Note: the PDK is modified. The flow below ran on IHP SG13G2 with a modified .lib file, in which the cells' delays, pin capacitances and power were randomly rescaled. The results are therefore not those of the original IHP SG13G2. The other PDK files (.lef, .gds, wire RC) are unchanged.

--- src/rtl/acc_cpu_controller.sv ---
// Instruction-sequencing FSM for the 8-bit accumulator RISC CPU: walks eight phases per instruction
// and decodes PC/IR/memory/bus/accumulator strobes. Optional memory stall: ACC_CTRL_MEM_STALL_EN.
module acc_cpu_controller #(
    parameter int unsigned OP_W        = 3,
    parameter int unsigned IDLE_CYCLES = 1
) (
    input  logic            clk,
    input  logic            reset,
    input  logic [OP_W-1:0] opcode,
    input  logic            zero,
`ifdef ACC_CTRL_MEM_STALL_EN
    input  logic            mem_ready,
`endif
    output logic            sel,
    output logic            rd,
    output logic            wr,
    output logic            ld_ir,
    output logic            inc_pc,
    output logic            ld_pc,
    output logic            ld_ac,
    output logic            data_e,
    output logic            halt,
    output logic [2:0]      phase
);

    localparam int unsigned CNT_W = 4;
    localparam logic [CNT_W-1:0] IDLE_LAST = CNT_W'(IDLE_CYCLES - 1);

    localparam logic [OP_W-1:0] OP_HLT = OP_W'(0);
    localparam logic [OP_W-1:0] OP_SKZ = OP_W'(1);
    localparam logic [OP_W-1:0] OP_ADD = OP_W'(2);
    localparam logic [OP_W-1:0] OP_AND = OP_W'(3);
    localparam logic [OP_W-1:0] OP_XOR = OP_W'(4);
    localparam logic [OP_W-1:0] OP_LDA = OP_W'(5);
    localparam logic [OP_W-1:0] OP_STO = OP_W'(6);
    localparam logic [OP_W-1:0] OP_JMP = OP_W'(7);

    typedef enum logic [2:0] {
        INST_ADDR  = 3'd0,
        INST_FETCH = 3'd1,
        INST_LOAD  = 3'd2,
        IDLE       = 3'd3,
        OP_ADDR    = 3'd4,
        OP_FETCH   = 3'd5,
        ALU_OP     = 3'd6,
        STORE      = 3'd7
    } phase_t;

    if (OP_W != 3) begin : g_op_w_chk
        $error("acc_cpu_controller: OP_W must be 3");
    end
    if (IDLE_CYCLES == 0 || IDLE_CYCLES > 15) begin : g_idle_chk
        $error("acc_cpu_controller: IDLE_CYCLES must be in 1..15");
    end

    phase_t           state_q, state_d;
    logic [CNT_W-1:0] idle_cnt_q, idle_cnt_d;
    logic             halted_q, halted_d;
    logic             mem_ok;
    logic             alu_op;
    logic             is_skz, is_sto, is_jmp;

`ifdef ACC_CTRL_MEM_STALL_EN
    assign mem_ok = mem_ready;
`else
    assign mem_ok = 1'b1;
`endif

    assign alu_op = (opcode == OP_ADD) || (opcode == OP_AND) ||
                    (opcode == OP_XOR) || (opcode == OP_LDA);
    assign is_skz = (opcode == OP_SKZ);
    assign is_sto = (opcode == OP_STO);
    assign is_jmp = (opcode == OP_JMP);

    // State register
    always_ff @(posedge clk) begin
        if (reset) begin
            state_q    <= INST_ADDR;
            idle_cnt_q <= '0;
            halted_q   <= 1'b0;
        end else begin
            state_q    <= state_d;
            idle_cnt_q <= idle_cnt_d;
            halted_q   <= halted_d;
        end
    end

    // Next-state: fixed phase ring, IDLE stretched by the counter, fetches optionally stalled
    always_comb begin
        state_d    = state_q;
        idle_cnt_d = idle_cnt_q;
        halted_d   = halted_q;
        if (!halted_q) begin
            case (state_q)
                INST_ADDR:  state_d = INST_FETCH;
                INST_FETCH: if (mem_ok) state_d = INST_LOAD;
                INST_LOAD:  state_d = IDLE;
                IDLE: begin
                    if (idle_cnt_q == IDLE_LAST) begin
                        idle_cnt_d = '0;
                        state_d    = OP_ADDR;
                    end else begin
                        idle_cnt_d = idle_cnt_q + CNT_W'(1);
                    end
                end
                OP_ADDR: begin
                    if (opcode == OP_HLT) halted_d = 1'b1;
                    else                  state_d  = OP_FETCH;
                end
                OP_FETCH:   if (mem_ok || !alu_op) state_d = ALU_OP;
                ALU_OP:     state_d = STORE;
                STORE:      state_d = INST_ADDR;
                default:    state_d = INST_ADDR;
            endcase
        end
    end

    // Strobe decode; a halted CPU shows only halt
    always_comb begin
        sel    = 1'b0;
        rd     = 1'b0;
        wr     = 1'b0;
        ld_ir  = 1'b0;
        inc_pc = 1'b0;
        ld_pc  = 1'b0;
        ld_ac  = 1'b0;
        data_e = 1'b0;
        halt   = 1'b0;
        if (halted_q) begin
            halt = 1'b1;
        end else begin
            case (state_q)
                INST_ADDR:  sel = 1'b1;
                INST_FETCH: begin
                    sel = 1'b1;
                    rd  = 1'b1;
                end
                INST_LOAD, IDLE: begin
                    sel   = 1'b1;
                    rd    = 1'b1;
                    ld_ir = 1'b1;
                end
                OP_ADDR: begin
                    inc_pc = 1'b1;
                    halt   = (opcode == OP_HLT);
                end
                OP_FETCH:   rd = alu_op;
                ALU_OP: begin
                    rd     = alu_op;
                    inc_pc = is_skz && zero;
                    ld_pc  = is_jmp;
                    data_e = is_sto;
                end
                STORE: begin
                    rd     = alu_op;
                    ld_ac  = alu_op;
                    inc_pc = is_skz && zero;
                    ld_pc  = is_jmp;
                    wr     = is_sto;
                    data_e = is_sto;
                end
                default: ;
            endcase
        end
    end

    assign phase = state_q;

endmodule
--- config.mk ---
export PLATFORM = ihp-sg13g2
export DESIGN_NAME = acc_cpu_controller
export DESIGN_NICKNAME = d
export VERILOG_FILES = /design/src/rtl/acc_cpu_controller.sv
export SDC_FILE = /design/constraint.sdc
export NUM_CORES = 1
export LEC_CHECK = 0
export ABC_AREA = 0
export BUFFER_PORTS_ARGS = -buffer_cell sg13g2_buf_4
export CAP_MARGIN = 20
export CORE_MARGIN = 25
export CORE_UTILIZATION = 25
export CTS_BUF_LIST = sg13g2_buf_2
export CTS_CLUSTER_SIZE = 4
export DETAILED_ROUTE_END_ITERATION = 8
export LIB_FILES = /design/modified/sg13g2_stdcell_typ_1p20V_25C.lib
export PLACE_DENSITY = 0.53
export SLEW_MARGIN = 20
export SYNTH_ARGS = -nofsm -noshare
export SYNTH_HDL_FRONTEND = slang
export SYNTH_SLANG_ARGS = --single-unit
--- constraint.sdc ---
create_clock -name clk -period 2.2 [get_ports clk]
set_input_delay 0.11 -clock clk [delete_from_list [all_inputs] [get_ports clk]]
set_output_delay 0.11 -clock clk [all_outputs]
set_load 0.05 [all_outputs]
--- ihp-sg13g2_excerpts/config.mk ---
# Excerpt of ihp-sg13g2/config.mk
# A value set with ?= is a default, which the design's own settings replace.
export DONT_USE_CELLS += \
sg13g2_lgcp_1 \
sg13g2_sighold \
sg13g2_slgcp_1 \
sg13g2_dfrbp_2
export CORE_MARGIN ?= 17.5
export PLACE_DENSITY ?= 0.65
export MIN_ROUTING_LAYER    ?= Metal2
export MAX_ROUTING_LAYER    ?= Metal5
--- ihp-sg13g2_excerpts/tech.lef ---
# Excerpt of ihp-sg13g2/lef/sg13g2_tech.lef
LAYER Metal2
  TYPE ROUTING ;
  DIRECTION VERTICAL ;
  PITCH 0.48 ;
  WIDTH 0.20 ;
END Metal2
LAYER Metal3
  TYPE ROUTING ;
  DIRECTION HORIZONTAL ;
  PITCH 0.42 ;
  WIDTH 0.20 ;
END Metal3
LAYER Metal4
  TYPE ROUTING ;
  DIRECTION VERTICAL ;
  PITCH 0.48 ;
  WIDTH 0.20 ;
END Metal4
LAYER Metal5
  TYPE ROUTING ;
  DIRECTION HORIZONTAL ;
  PITCH 0.42 ;
  WIDTH 0.20 ;
END Metal5
# Excerpt of ihp-sg13g2/lef/sg13g2_stdcell.lef
SITE CoreSite
  CLASS CORE ;
  SIZE 0.48 BY 3.78 ;
END CoreSite
--- ihp-sg13g2_excerpts/setRC.tcl ---
# Excerpt of ihp-sg13g2/setRC.tcl
# Resistance in kohm and capacitance in pF, per um of wire. Final timing uses extracted values instead.
set_layer_rc -layer Metal2 -resistance 2.53519E-03 -capacitance 1.69121E-04
set_layer_rc -layer Metal3 -resistance 1.54329E-03 -capacitance 1.82832E-04
set_layer_rc -layer Metal4 -resistance 6.31424E-04 -capacitance 1.66454E-04
set_layer_rc -layer Metal5 -resistance 6.84051E-04 -capacitance 8.57431E-05
set_wire_rc -signal -resistance 2.07259E-03 -capacitance 1.73072E-04
set_wire_rc -clock -resistance 2.48603E-03 -capacitance 1.44812E-04
--- ihp-sg13g2_excerpts/modified/cells.lib ---
/* Modified .lib (not the original IHP SG13G2 values) */
/* Excerpt of the modified library that the flow read. It holds, for a selection of cell families,
   the type with the most total area after synthesis of run 1. It also covers part of the worst
   setup path after synthesis of run 1. Some of that path's arcs have their delay table, with only
   the index points near the path's slews and loads. Further tables are examples, with their first
   few index points only. Everything else is left out. */
/* /design/modified/sg13g2_stdcell_typ_1p20V_25C.lib (modified) */
library (sg13g2_stdcell_typ_1p20V_25C) {
  delay_model : table_lookup;
  capacitive_load_unit (1,pf);
  leakage_power_unit : "1pW";
  time_unit : "1ns";
  voltage_unit : "1V";
  input_threshold_pct_fall : 50;
  input_threshold_pct_rise : 50;
  nom_voltage : 1.2;
  output_threshold_pct_fall : 50;
  output_threshold_pct_rise : 50;
  slew_lower_threshold_pct_fall : 20;
  slew_lower_threshold_pct_rise : 20;
  slew_upper_threshold_pct_fall : 80;
  slew_upper_threshold_pct_rise : 80;
  power_lut_template (POWER_7x7ds1) {
    variable_1 : input_transition_time;
    variable_2 : total_output_net_capacitance;
  }
  lu_table_template (TIMING_DELAY_7x7ds1) {
    variable_1 : input_net_transition;
    variable_2 : total_output_net_capacitance;
  }
  power_lut_template (passive_POWER_7x1ds1) {
    variable_1 : input_transition_time;
  }
  cell (sg13g2_a21oi_1) {
    area : 9.072;
    cell_leakage_power : 112.187;
    pin (Y) {
      direction : "output";
      function : "!((A1*A2)+B1)";
      timing () {
        related_pin : "A1";
        timing_sense : negative_unate;
        timing_type : combinational;
        cell_rise (TIMING_DELAY_7x7ds1) {
          index_1 ("0.0186, 0.0966, 0.174");
          index_2 ("0.001, 0.0234, 0.039");
          values ( \
            "0.0722417, 0.275203, 0.413853", \
            "0.111878, 0.325189, 0.464493", \
            "0.133574, 0.367216, 0.508292" \
          );
        }
      }
      internal_power () {
        related_pin : "B1";
        rise_power (POWER_7x7ds1) {
          index_1 ("0.0186, 0.0966, 0.174");
          index_2 ("0.001, 0.0234, 0.039");
          values ( \
            "0.00174178, 0.0020893, 0.00205724", \
            "0.00169561, 0.00189601, 0.00193331", \
            "0.00181521, 0.00183655, 0.00188277" \
          );
        }
      }
    }
    pin (A1) {
      direction : "input";
      capacitance : 0.00385782;
    }
    pin (A2) {
      direction : "input";
      capacitance : 0.00390335;
    }
    pin (B1) {
      direction : "input";
      capacitance : 0.00368421;
    }
  }
  cell (sg13g2_and2_1) {
    area : 9.072;
    pin (X) {
      direction : "output";
      function : "(A*B)";
      timing () {
        related_pin : "B";
        timing_sense : positive_unate;
        timing_type : combinational;
        cell_rise (TIMING_DELAY_7x7ds1) {
          index_1 ("0.6408, 1.263, 2.5074");
          index_2 ("0.0234, 0.039, 0.0648, 0.108");
          values ( \
            "0.463656, 0.536162, 0.656539, 0.857065", \
            "0.577408, 0.652761, 0.772997, 0.97319", \
            "0.732858, 0.816351, 0.939259, 1.14141" \
          );
        }
      }
    }
    pin (A) {
      direction : "input";
      capacitance : 0.00272054;
    }
    pin (B) {
      direction : "input";
      capacitance : 0.00271365;
    }
  }
  cell (sg13g2_and3_1) {
    area : 12.7008;
    cell_leakage_power : 124.663;
    pin (X) {
      direction : "output";
      function : "(A*B*C)";
    }
    pin (A) {
      direction : "input";
      capacitance : 0.00271322;
    }
    pin (B) {
      direction : "input";
      capacitance : 0.00269042;
    }
    pin (C) {
      direction : "input";
      capacitance : 0.00269905;
    }
  }
  cell (sg13g2_buf_4) {
    area : 14.5152;
    cell_leakage_power : 293.498;
    pin (X) {
      direction : "output";
      function : "A";
      timing () {
        related_pin : "A";
        timing_sense : positive_unate;
        timing_type : combinational;
        cell_rise (TIMING_DELAY_7x7ds1) {
          index_1 ("0.0186, 0.0966, 0.174");
          index_2 ("0.001, 0.0936");
          values ( \
            "0.12897, 0.266579", \
            "0.204863, 0.344624", \
            "0.258566, 0.402828" \
          );
        }
      }
    }
    pin (A) {
      direction : "input";
      capacitance : 0.00418343;
    }
  }
  cell (sg13g2_dfrbpq_1) {
    area : 48.9888;
    cell_leakage_power : 444.149;
    pin (Q) {
      direction : "output";
      function : "IQ";
      timing () {
        related_pin : "CLK";
        timing_sense : non_unate;
        timing_type : rising_edge;
        cell_rise (TIMING_DELAY_7x7ds1) {
          index_1 ("0.0186, 0.0966, 0.174");
          index_2 ("0.0648, 0.108");
          values ( \
            "0.585931, 0.793934", \
            "0.651884, 0.860025", \
            "0.696299, 0.904375" \
          );
        }
      }
    }
    pin (CLK) {
      direction : "input";
      capacitance : 0.00274198;
      internal_power () {
        rise_power (passive_POWER_7x1ds1) {
          index_1 ("0.0186, 0.0966");
          values ( \
            "0.00817463, 0.00788877" \
          );
        }
      }
    }
    pin (D) {
      direction : "input";
      capacitance : 0.00140542;
    }
    pin (RESET_B) {
      direction : "input";
      capacitance : 0.00503579;
    }
    ff (IQ,IQN) {
      clear : "RESET_B'";
      clocked_on : "CLK";
      next_state : "D";
    }
  }
  cell (sg13g2_inv_1) {
    area : 5.4432;
    cell_leakage_power : 50.4026;
    pin (Y) {
      direction : "output";
      function : "!(A)";
      timing () {
        related_pin : "A";
        timing_sense : negative_unate;
        timing_type : combinational;
        cell_rise (TIMING_DELAY_7x7ds1) {
          index_1 ("0.0186, 0.0966");
          index_2 ("0.001, 0.0234");
          values ( \
            "0.0300245, 0.123949", \
            "0.0581568, 0.185973" \
          );
        }
      }
    }
    pin (A) {
      direction : "input";
      capacitance : 0.00266673;
    }
  }
  cell (sg13g2_mux2_1) {
    area : 18.144;
    cell_leakage_power : 236.485;
    pin (X) {
      direction : "output";
      function : "(!S*A0)+(S*A1)";
      timing () {
        related_pin : "A0";
        timing_sense : positive_unate;
        timing_type : combinational;
        cell_rise (TIMING_DELAY_7x7ds1) {
          index_1 ("0.0186, 0.0966, 0.174");
          index_2 ("0.001, 0.0234");
          values ( \
            "0.105757, 0.200291", \
            "0.153296, 0.248276", \
            "0.185647, 0.281822" \
          );
        }
      }
    }
    pin (A0) {
      direction : "input";
      capacitance : 0.00300299;
    }
    pin (A1) {
      direction : "input";
      capacitance : 0.00311538;
    }
    pin (S) {
      direction : "input";
      capacitance : 0.00545433;
    }
  }
  cell (sg13g2_nand2_1) {
    area : 7.2576;
    cell_leakage_power : 65.8089;
    pin (Y) {
      direction : "output";
      function : "!(A*B)";
    }
    pin (A) {
      direction : "input";
      capacitance : 0.00383829;
    }
    pin (B) {
      direction : "input";
      capacitance : 0.0039609;
    }
  }
  cell (sg13g2_nand3b_1) {
    area : 12.7008;
    pin (Y) {
      direction : "output";
      function : "!(!A_N*B*C)";
      timing () {
        related_pin : "B";
        timing_sense : negative_unate;
        timing_type : combinational;
        cell_fall (TIMING_DELAY_7x7ds1) {
          index_1 ("0.174, 0.3294, 0.6408, 1.263");
          index_2 ("0.001, 0.0234, 0.039");
          values ( \
            "0.107817, 0.282744, 0.387813", \
            "0.133416, 0.341792, 0.454825", \
            "0.169107, 0.437337, 0.568226", \
            "0.220783, 0.580515, 0.745374" \
          );
        }
      }
    }
    pin (A_N) {
      direction : "input";
      capacitance : 0.002956;
    }
    pin (B) {
      direction : "input";
      capacitance : 0.00395421;
    }
    pin (C) {
      direction : "input";
      capacitance : 0.00397649;
    }
  }
  cell (sg13g2_nor3_1) {
    area : 9.072;
    cell_leakage_power : 70.3622;
    pin (Y) {
      direction : "output";
      function : "!(A+B+C)";
      timing () {
        related_pin : "C";
        timing_sense : negative_unate;
        timing_type : combinational;
        cell_rise (TIMING_DELAY_7x7ds1) {
          index_1 ("0.0966, 0.174, 0.3294");
          index_2 ("0.0234, 0.039, 0.0648");
          values ( \
            "0.496457, 0.735098, 1.12865", \
            "0.549226, 0.787322, 1.18126", \
            "0.653302, 0.899074, 1.29327" \
          );
        }
      }
      internal_power () {
        related_pin : "C";
        rise_power (POWER_7x7ds1) {
          index_1 ("0.0186, 0.0966");
          index_2 ("0.001, 0.0234, 0.039");
          values ( \
            "0.00397266, 0.00440965, 0.00440105", \
            "0.00379213, 0.00412274, 0.00414291" \
          );
        }
      }
    }
    pin (A) {
      direction : "input";
      capacitance : 0.00388416;
    }
    pin (B) {
      direction : "input";
      capacitance : 0.00389872;
    }
    pin (C) {
      direction : "input";
      capacitance : 0.0037394;
    }
  }
  cell (sg13g2_o21ai_1) {
    area : 9.072;
    cell_leakage_power : 69.652;
    pin (Y) {
      direction : "output";
      function : "!((A1+A2)*B1)";
      timing () {
        related_pin : "A1";
        timing_sense : negative_unate;
        timing_type : combinational;
        cell_rise (TIMING_DELAY_7x7ds1) {
          index_1 ("0.0186, 0.0966");
          index_2 ("0.001, 0.0234");
          values ( \
            "0.0922413, 0.308605", \
            "0.131581, 0.353324" \
          );
        }
      }
    }
    pin (A1) {
      direction : "input";
      capacitance : 0.0032704;
    }
    pin (A2) {
      direction : "input";
      capacitance : 0.00324038;
    }
    pin (B1) {
      direction : "input";
      capacitance : 0.00311334;
    }
  }
  cell (sg13g2_or4_1) {
    area : 14.5152;
    cell_leakage_power : 64.5367;
    pin (X) {
      direction : "output";
      function : "(A+B+C+D)";
      timing () {
        related_pin : "A";
        timing_sense : positive_unate;
        timing_type : combinational;
        cell_rise (TIMING_DELAY_7x7ds1) {
          index_1 ("0.0186, 0.0966, 0.174");
          index_2 ("0.001, 0.0234");
          values ( \
            "0.116861, 0.23734", \
            "0.19139, 0.311604", \
            "0.24289, 0.365241" \
          );
        }
      }
    }
    pin (A) {
      direction : "input";
      capacitance : 0.00258785;
    }
    pin (B) {
      direction : "input";
      capacitance : 0.00249715;
    }
    pin (C) {
      direction : "input";
      capacitance : 0.00246439;
    }
    pin (D) {
      direction : "input";
      capacitance : 0.00238229;
    }
  }
  cell (sg13g2_tiehi) {
    area : 7.2576;
    cell_leakage_power : 32.517;
    pin (L_HI) {
      direction : "output";
      function : "1";
    }
  }
  cell (sg13g2_xnor2_1) {
    area : 14.5152;
    cell_leakage_power : 112.965;
    pin (Y) {
      direction : "output";
      function : "!(A^B)";
      timing () {
        related_pin : "A";
        timing_sense : non_unate;
        timing_type : combinational;
        cell_rise (TIMING_DELAY_7x7ds1) {
          index_1 ("0.0186, 0.0966, 0.174");
          index_2 ("0.001, 0.0234");
          values ( \
            "0.0745227, 0.255389", \
            "0.112255, 0.299459", \
            "0.135695, 0.337523" \
          );
        }
      }
    }
    pin (A) {
      direction : "input";
      capacitance : 0.00680237;
    }
    pin (B) {
      direction : "input";
      capacitance : 0.00615686;
    }
  }
}
(results with the modified .lib)
* The excerpt's cells in the synthesized netlist of run 1
** Cells by type
- dfrbpq_1 :: count 8, area 391.9 um2
- nor3_1 :: count 8, area 72.6 um2
- a21oi_1 :: count 6, area 54.4 um2
- mux2_1 :: count 3, area 54.4 um2
- inv_1 :: count 7, area 38.1 um2
- buf_4 :: count 2, area 29.0 um2
- nand2_1 :: count 4, area 29.0 um2
- or4_1 :: count 2, area 29.0 um2
- and3_1 :: count 2, area 25.4 um2
- nand3b_1 :: count 2, area 25.4 um2
- o21ai_1 :: count 2, area 18.1 um2
- xnor2_1 :: count 1, area 14.5 um2
- and2_1 :: count 1, area 9.1 um2
- tiehi :: count 1, area 7.3 um2
- types not in the excerpt (9) :: count 19, area 196.0 um2
- total :: count 68, area 994.3 um2

* Worst setup path after synthesis of run 1, arc by arc
No wires, ideal clock.
** Start of the path
- Path kind :: reg2out
- Clock arrival at the launching flip-flop :: 0.0000 ns
** Arcs
- dfrbpq_1 :: arc CLK->Q, transitions rise->rise, input transition 0.0000 ns, load capacitance 0.0797 pF, arc delay 0.6418 ns
- nand3b_1 :: arc B->Y, transitions rise->fall, input transition 0.5719 ns, load capacitance 0.0073 pF, arc delay 0.2327 ns
- nor3_1 :: arc C->Y, transitions fall->rise, input transition 0.1707 ns, load capacitance 0.0528 pF, arc delay 0.9954 ns
- and2_1 :: arc B->X, transitions rise->rise, input transition 1.1793 ns, load capacitance 0.0500 pF, arc delay 0.6884 ns
** At the end point
- Data arrival time :: 2.5582 ns
- Required time :: 2.0900 ns
- Slack :: -0.4682 ns

(results with the modified .lib)
==> results of run 1 <==
[power by group through the flow]
| stage | clock [uW] | sequential (uW) | combinational (uW) |
|---|---|---|---|
| global route | 65.3 | 152 | 64.2 |
| finish | 55.6 | 151 | 59.3 |
| CTS | 59.8 | 151 | 59.0 |
| floorplan | 0 | 162 | 32.2 |
| global placement | 0 | 155 | 59.0 |
| detailed placement | 0 | 156 | 58.7 |
[path summary, 6_finish.rpt]
| path | start | endpoint | cells after the start |
|---|---|---|---|
| setup / recovery | phase[1] | inc_pc | 5 |
| setup reg to reg | phase[0] | idle_cnt_q[2] | 4 |
| hold / removal | reset | halted_q | 2 |
| hold reg to reg | phase[1] | phase[2] | 2 |
[through the flow]
step	utilization, %	setup WS, ns
after floorplan	-	0.115
after global placement	33.8	0.442
after detailed placement	33.8	0.476
after CTS	34.7	0.0657
after global routing	35.0	0.0151
final	35.0	0.161
[sequential cells by signal (all words and copies together) (netlist names)]
| register | flops |
|---|---|
| phase | 3 |
| halted_q | 1 |
| idle_cnt_q | 4 |
[timing repair]
action / CTS / global route
hold buffers: 0 / 0
endpoints found under the setup margin: 0 / 4
setup buffers: 0 / 1
resized for setup: 0 / 2
[logic make-up (layout without fill, tap and decap cells)]
| family | after synthesis | count (layout) | share of synthesized area [%] |
|---|---|---|---|
| mux | 3 | 3 | 5.47 |
| flops | 8 | 8 | 39.4 |
| other cells | 1 | 8 | 0.730 |
| compound gates | 9 | 9 | 8.76 |
| simple gates | 35 | 35 | 34.1 |
| buf+inv | 11 | 34 | 10.0 |
| xor+xnor | 1 | 1 | 1.46 |
[critical path: stages, from the launching register on]
cell and delay (ns):
dfrbpq_2 0.42, buf_2 0.25, and3_1 0.24, a21oi_1 0.12, nor3_1 0.22, buf_4 0.36
[per-layer routing]
metal	share of wire, %	wire length, microns	vias to the layer above	track usage, %
Metal5	0	0	-	0
Metal3	51	1120	2	4.69
Metal4	0.092	2	0	0
Metal2	49	1060	250	5.40
Metal1	-	-	290	-
[area by class of cell]
cell class / count / area (sq um)
clock inverters: 1 / 5.44
flip-flops and latches: 8 / 394
clock buffers: 3 / 27.2
inverters: 7 / 38.1
tie cells: 8 / 58.1
fillers: 265 / 2450
multi-input cells: 48 / 504
repair buffers: 23 / 294
[placed cells by master (no fill, tap or decap)]
cell | netlist | final
buf_4 | 2 | 17
or4_1 | 2 | 2
a221oi_1 | 1 | 1
inv_1 | 7 | 8
buf_1 | 0 | 4
nor3_1 | 8 | 7
mux2_1 | 3 | 3
nand4_1 | 2 | 2
nand2b_1 | 1 | 1
dfrbpq_2 | 0 | 1
o21ai_1 | 2 | 2
nor2_1 | 8 | 8
xnor2_1 | 1 | 1
nor3_2 | 0 | 1
nor4_2 | 1 | 1
nand2_1 | 4 | 4
tiehi | 1 | 8
dfrbpq_1 | 8 | 7
buf_2 | 1 | 5
nor4_1 | 1 | 1
and3_1 | 2 | 2
nand3b_1 | 2 | 2
and2_2 | 0 | 1
nor2b_1 | 3 | 3
a21oi_1 | 6 | 6
==> results.sh, run 1 <==
export IMPL_critPathArrivalTime_ns=1.93
export IMPL_syn_area_sq_um=994
export IMPL_core_area_sq_um=3770
export IMPL_cts_max_path_buffers=2
export IMPL_ant_nets=0
export IMPL_die_area_sq_um=12800
export IMPL_gp_congestion=0.546
export IMPL_diodes=0
export IMPL_power_frac_clock_pct=20.9
export IMPL_syn_avg_cell_area_sq_um=14.6
export IMPL_netlist_instances=68
export IMPL_grt_pass1_wl_mm=3.41
export IMPL_cts_tree="done"
export IMPL_final_area_sq_um=1320
export IMPL_synth_seq_area_share_pct=39.4
export IMPL_first_global_vias=555
export IMPL_grtUsageTotal_pct=2.51
export IMPL_wl_mm=2.18
export IMPL_outcome="complete, no violations"
export IMPL_cp_max_fo=5
export IMPL_grt_ovfl_total=0
export IMPL_min_period_ns=2.04
export IMPL_portBuffers=17
export IMPL_p_leak_uw=0.0928
export IMPL_peakVddDrop_mv=0.939
export IMPL_clk_pin_slew_worst_paths_ns=0.10
export IMPL_critical_path_required_ns=2.09
export IMPL_holdCritPathClass="input pin to flop"
export IMPL_nNetsFinal=105
export IMPL_drtPass1Iterations=2
export IMPL_p_switching_uw=80.0
export IMPL_placed_cells=93
export IMPL_yosysTopAreaCell="dfrbpq_1"
export IMPL_power_uw=266
export IMPL_hold_slack_ns=0.0635
export IMPL_power_share_combinational_pct=22.3
export IMPL_p_per_area_nw_per_um2=201
export IMPL_finalSetupViolCount=0
export IMPL_reg2reg_slack_ns=0.41
export IMPL_first_iter_violations=36
export IMPL_clockRootBuffer="buf_2"
export IMPL_fin_tns_setup_ns=0
export IMPL_fin_cells=98
export IMPL_cts_sink_count=8
export IMPL_fp_dieW_microns=113
export IMPL_finalCritPeriodShare_pct=92.7
export IMPL_synthFlopType="dfrbpq_1"
export IMPL_vias_per_cell=5.53
export IMPL_p_seq_share_pct=56.8
export IMPL_wl_per_cell_microns=22.2
export IMPL_io_pins=18
export IMPL_start_kind="flop"
export IMPL_netlist_area_leader_share_pct=39.4
export IMPL_tap_cells=0
export IMPL_synth_common_cells="dfrbpq_1, nor2_1, nor3_1"
export IMPL_area_growth_pct=32.8
export IMPL_yosys_warnings=1
export IMPL_criticalPathCategory="flop to primary output"
export IMPL_finalHoldViolCount=0
export IMPL_slew_violations=0
export IMPL_vias=542
export IMPL_switching_share_pct=30.0
export IMPL_initial_utilization_pct=26.3
export IMPL_fin_skew_ns=0.000245
export IMPL_hpwlAfterDp_mm=1.79
export IMPL_max_freq_mhz=490
export IMPL_end_kind="primary output"
export IMPL_antenna_found_initial=0
export IMPL_rsz0062_at_grt="no"
export IMPL_place_area_sq_um=1280
export IMPL_drv_fanout=0
export IMPL_synth_seq_cells=8
export IMPL_max_cap_viol_count=0
export IMPL_insertion_delay_ns=0.31
export IMPL_internal_power_uw=186
export IMPL_synth_area_leaders="dfrbpq_1, nor3_1, nor2_1"
export IMPL_htreeDepth=1
export IMPL_rows=16
export IMPL_ys_types=23
export IMPL_die_h_microns=113
export IMPL_drc_errors=0
export IMPL_drive_gt1_share_pct=26.5
export IMPL_grt_max_degree=9
export IMPL_max_slew_margin_pct=80.4
export IMPL_cts_made_buffers=3
export IMPL_tightest_slew_ns=0.490
(Power assumes the default switching activity.)
==> run 2: changes to the inputs <==
==> constraint.sdc (replaced) <==
create_clock -name clk -period 2.2 [get_ports clk]
set_input_delay 0.11 -clock clk [delete_from_list [all_inputs] [get_ports clk]]
set_output_delay 0.11 -clock clk [all_outputs]
set_load 0.1 [all_outputs]
(results with the modified .lib)
==> results.sh, run 2 (synthesis gave the netlist of run 1 again) <==
export IMPL_multi_input_area_sq_um=526
export IMPL_vias_per_cell=5.46
export IMPL_initial_utilization_pct=26.3
export IMPL_wl_per_cell_microns=23.3
export IMPL_grt_max_degree=9
export IMPL_nNetsFinal=104
export IMPL_diodes=0
export IMPL_first_iter_violations=24
export IMPL_drtPass1Iterations=3
export IMPL_vias=530
export IMPL_grt_ovfl_total=0
export IMPL_slew_violations=0
export IMPL_power_share_combinational_pct=28.0
export IMPL_crit_chain="buf_1 -> nand3b_1 -> nor3_2 -> and2_2 -> buf_8"
export IMPL_fin_ws_ns=0.150
export IMPL_final_seq_area_sq_um=397
export IMPL_first_global_vias=522
export IMPL_clk_pin_slew_worst_paths_ns=0.10
export IMPL_fp_dieW_microns=113
export IMPL_finalSetupViolCount=0
export IMPL_clockRootBuffer="buf_2"
export IMPL_insertion_delay_ns=0.30
export IMPL_rsz0062_at_grt="no"
export IMPL_start_kind="flop"
export IMPL_die_h_microns=113
export IMPL_cp_buffers_inverters=2
export IMPL_end_kind="primary output"
export IMPL_dp_worst_setup_slack_ns=0.431
export IMPL_outcome="complete, no violations"
export IMPL_max_stage_delay_ns=0.42
export IMPL_ant_nets=0
export IMPL_metal3_length_mm=1.06
export IMPL_cts_made_buffers=3
export IMPL_gp_congestion=0.542
export IMPL_p_seq_share_pct=52.9
export IMPL_cts_max_path_buffers=2
export IMPL_nFillCells=258
export IMPL_cts_tree="done"
export IMPL_power_frac_clock_pct=19.0
export IMPL_area_growth_pct=37.4
export IMPL_cts_sink_count=8
export IMPL_finalHoldViolCount=0
export IMPL_power_uw=287
export IMPL_rows=16
export IMPL_cpMaxStageDelayCell="dfrbpq_2"
export IMPL_internal_power_uw=188
export IMPL_p_switching_uw=98.9
export IMPL_largest_reg_flops=4
export IMPL_tap_cells=0
export IMPL_finalCritPeriodShare_pct=93.2
export IMPL_tightest_slew_ns=0.521
export IMPL_io_pins=18
export IMPL_portBuffers=17
export IMPL_fin_skew_ns=0.00565
export IMPL_wl_mm=2.26
export IMPL_max_freq_mhz=488
export IMPL_final_cell_mix="buf_4, inv_1, nor2_1, tiehi, a21oi_1"
export IMPL_layout_commonest_cell="buf_4"
export IMPL_largest_register="idle_cnt_q"
export IMPL_reg2reg_slack_ns=0.49
export IMPL_crit_family="simple AND/OR/NAND/NOR gates"
export IMPL_metal4WireLength_microns=3
export IMPL_grtUsageTotal_pct=2.43
export IMPL_critical_path_required_ns=2.09
export IMPL_grt_pass1_wl_mm=3.36
export IMPL_drive_gt1_share_pct=32.0
export IMPL_htreeDepth=1
export IMPL_holdCritPathClass="input pin to flop"
export IMPL_min_period_ns=2.05
export IMPL_drv_fanout=0
export IMPL_p_leak_uw=0.0927
export IMPL_max_cap_viol_count=0
export IMPL_critPathArrivalTime_ns=1.94
export IMPL_hpwlAfterDp_mm=1.87
export IMPL_p_per_area_nw_per_um2=210
export IMPL_criticalPathCategory="flop to primary output"
export IMPL_die_area_sq_um=12800
export IMPL_cts_hold_buffers=0
export IMPL_metal2Wirelength_mm=1.20
export IMPL_cp_max_fo=5
export IMPL_antenna_found_initial=0
export IMPL_switching_share_pct=34.5
export IMPL_core_area_sq_um=3770
export IMPL_drc_errors=0
export IMPL_peakVddDrop_mv=1.78
export IMPL_max_slew_margin_pct=79.2
run 2: cell count changes in the layout (fill, tap and decap cells not counted):
cell | previous run | this run
buf_1 | 4 | 3
dfrbpq_1 | 7 | 5
nor3_1 | 7 | 4
nor3_2 | 1 | 4
buf_8 | 0 | 3
dfrbpq_2 | 1 | 3
buf_4 | 17 | 14
run 2: worst paths after layout:
kind	start	cells past startpoint	endpoint
setup / recovery	phase[1]	5	wr
hold / removal	reset	2	halted_q
setup reg to reg	halted_q	4	idle_cnt_q[2]
hold reg to reg	phase[1]	2	phase[2]
run 2: power by group through the flow:
stage / Clock [uW] / Combinational, uW / Sequential, uW
after floorplan: 0 / 45.7 / 169
after global placement: 0 / 79.7 / 156
after detailed placement: 0 / 79.8 / 156
after CTS: 58.8 / 80.2 / 152
after global routing: 64.0 / 85.5 / 152
final: 54.6 / 80.4 / 152
run 2: metal layers:
metal   GRT usage [%]  part of all wire, %
Metal2           6.08                   53
Metal3           3.88                   47
Metal4              0                 0.13
Metal5              0                    0
run 2: cell type report:
| cell class | count | share of cell area [%] |
|---|---|---|
| sequential | 8 | 29.1 |
| tie | 8 | 4.25 |
| inverter | 7 | 2.79 |
| clock inverter | 1 | 0.398 |
| multi-input combinational | 48 | 38.5 |
| timing repair buffer | 22 | 23.0 |
| clock buffer | 3 | 1.99 |
run 2: worst register-to-register path, stage by stage (launching register included):
cell and delay, ns:
dfrbpq_1 0.42, nand3b_1 0.21, buf_2 0.31, nor3_1 0.28, mux2_1 0.29
run 2: timing repair:
| action | CTS | global route |
|---|---|---|
| setup endpoints to repair | 0 | 4 |
| setup buffers | 0 | 1 |
| resized for setup | 0 | 3 |
run 2: metrics by stage:
step	area [sq um]	util [%]	TNS [ns]	std cells	hold slack (ns)
detailed placement	1300	34.4	0	92	0.402
finish	1370	36.2	0	97	0.0580
global placement	1300	34.4	0	92	0.397
floorplan	1080	-	-1.37	75	0.332
CTS	1330	35.2	0	96	0.0483
global route	1370	36.2	0	97	0.0336
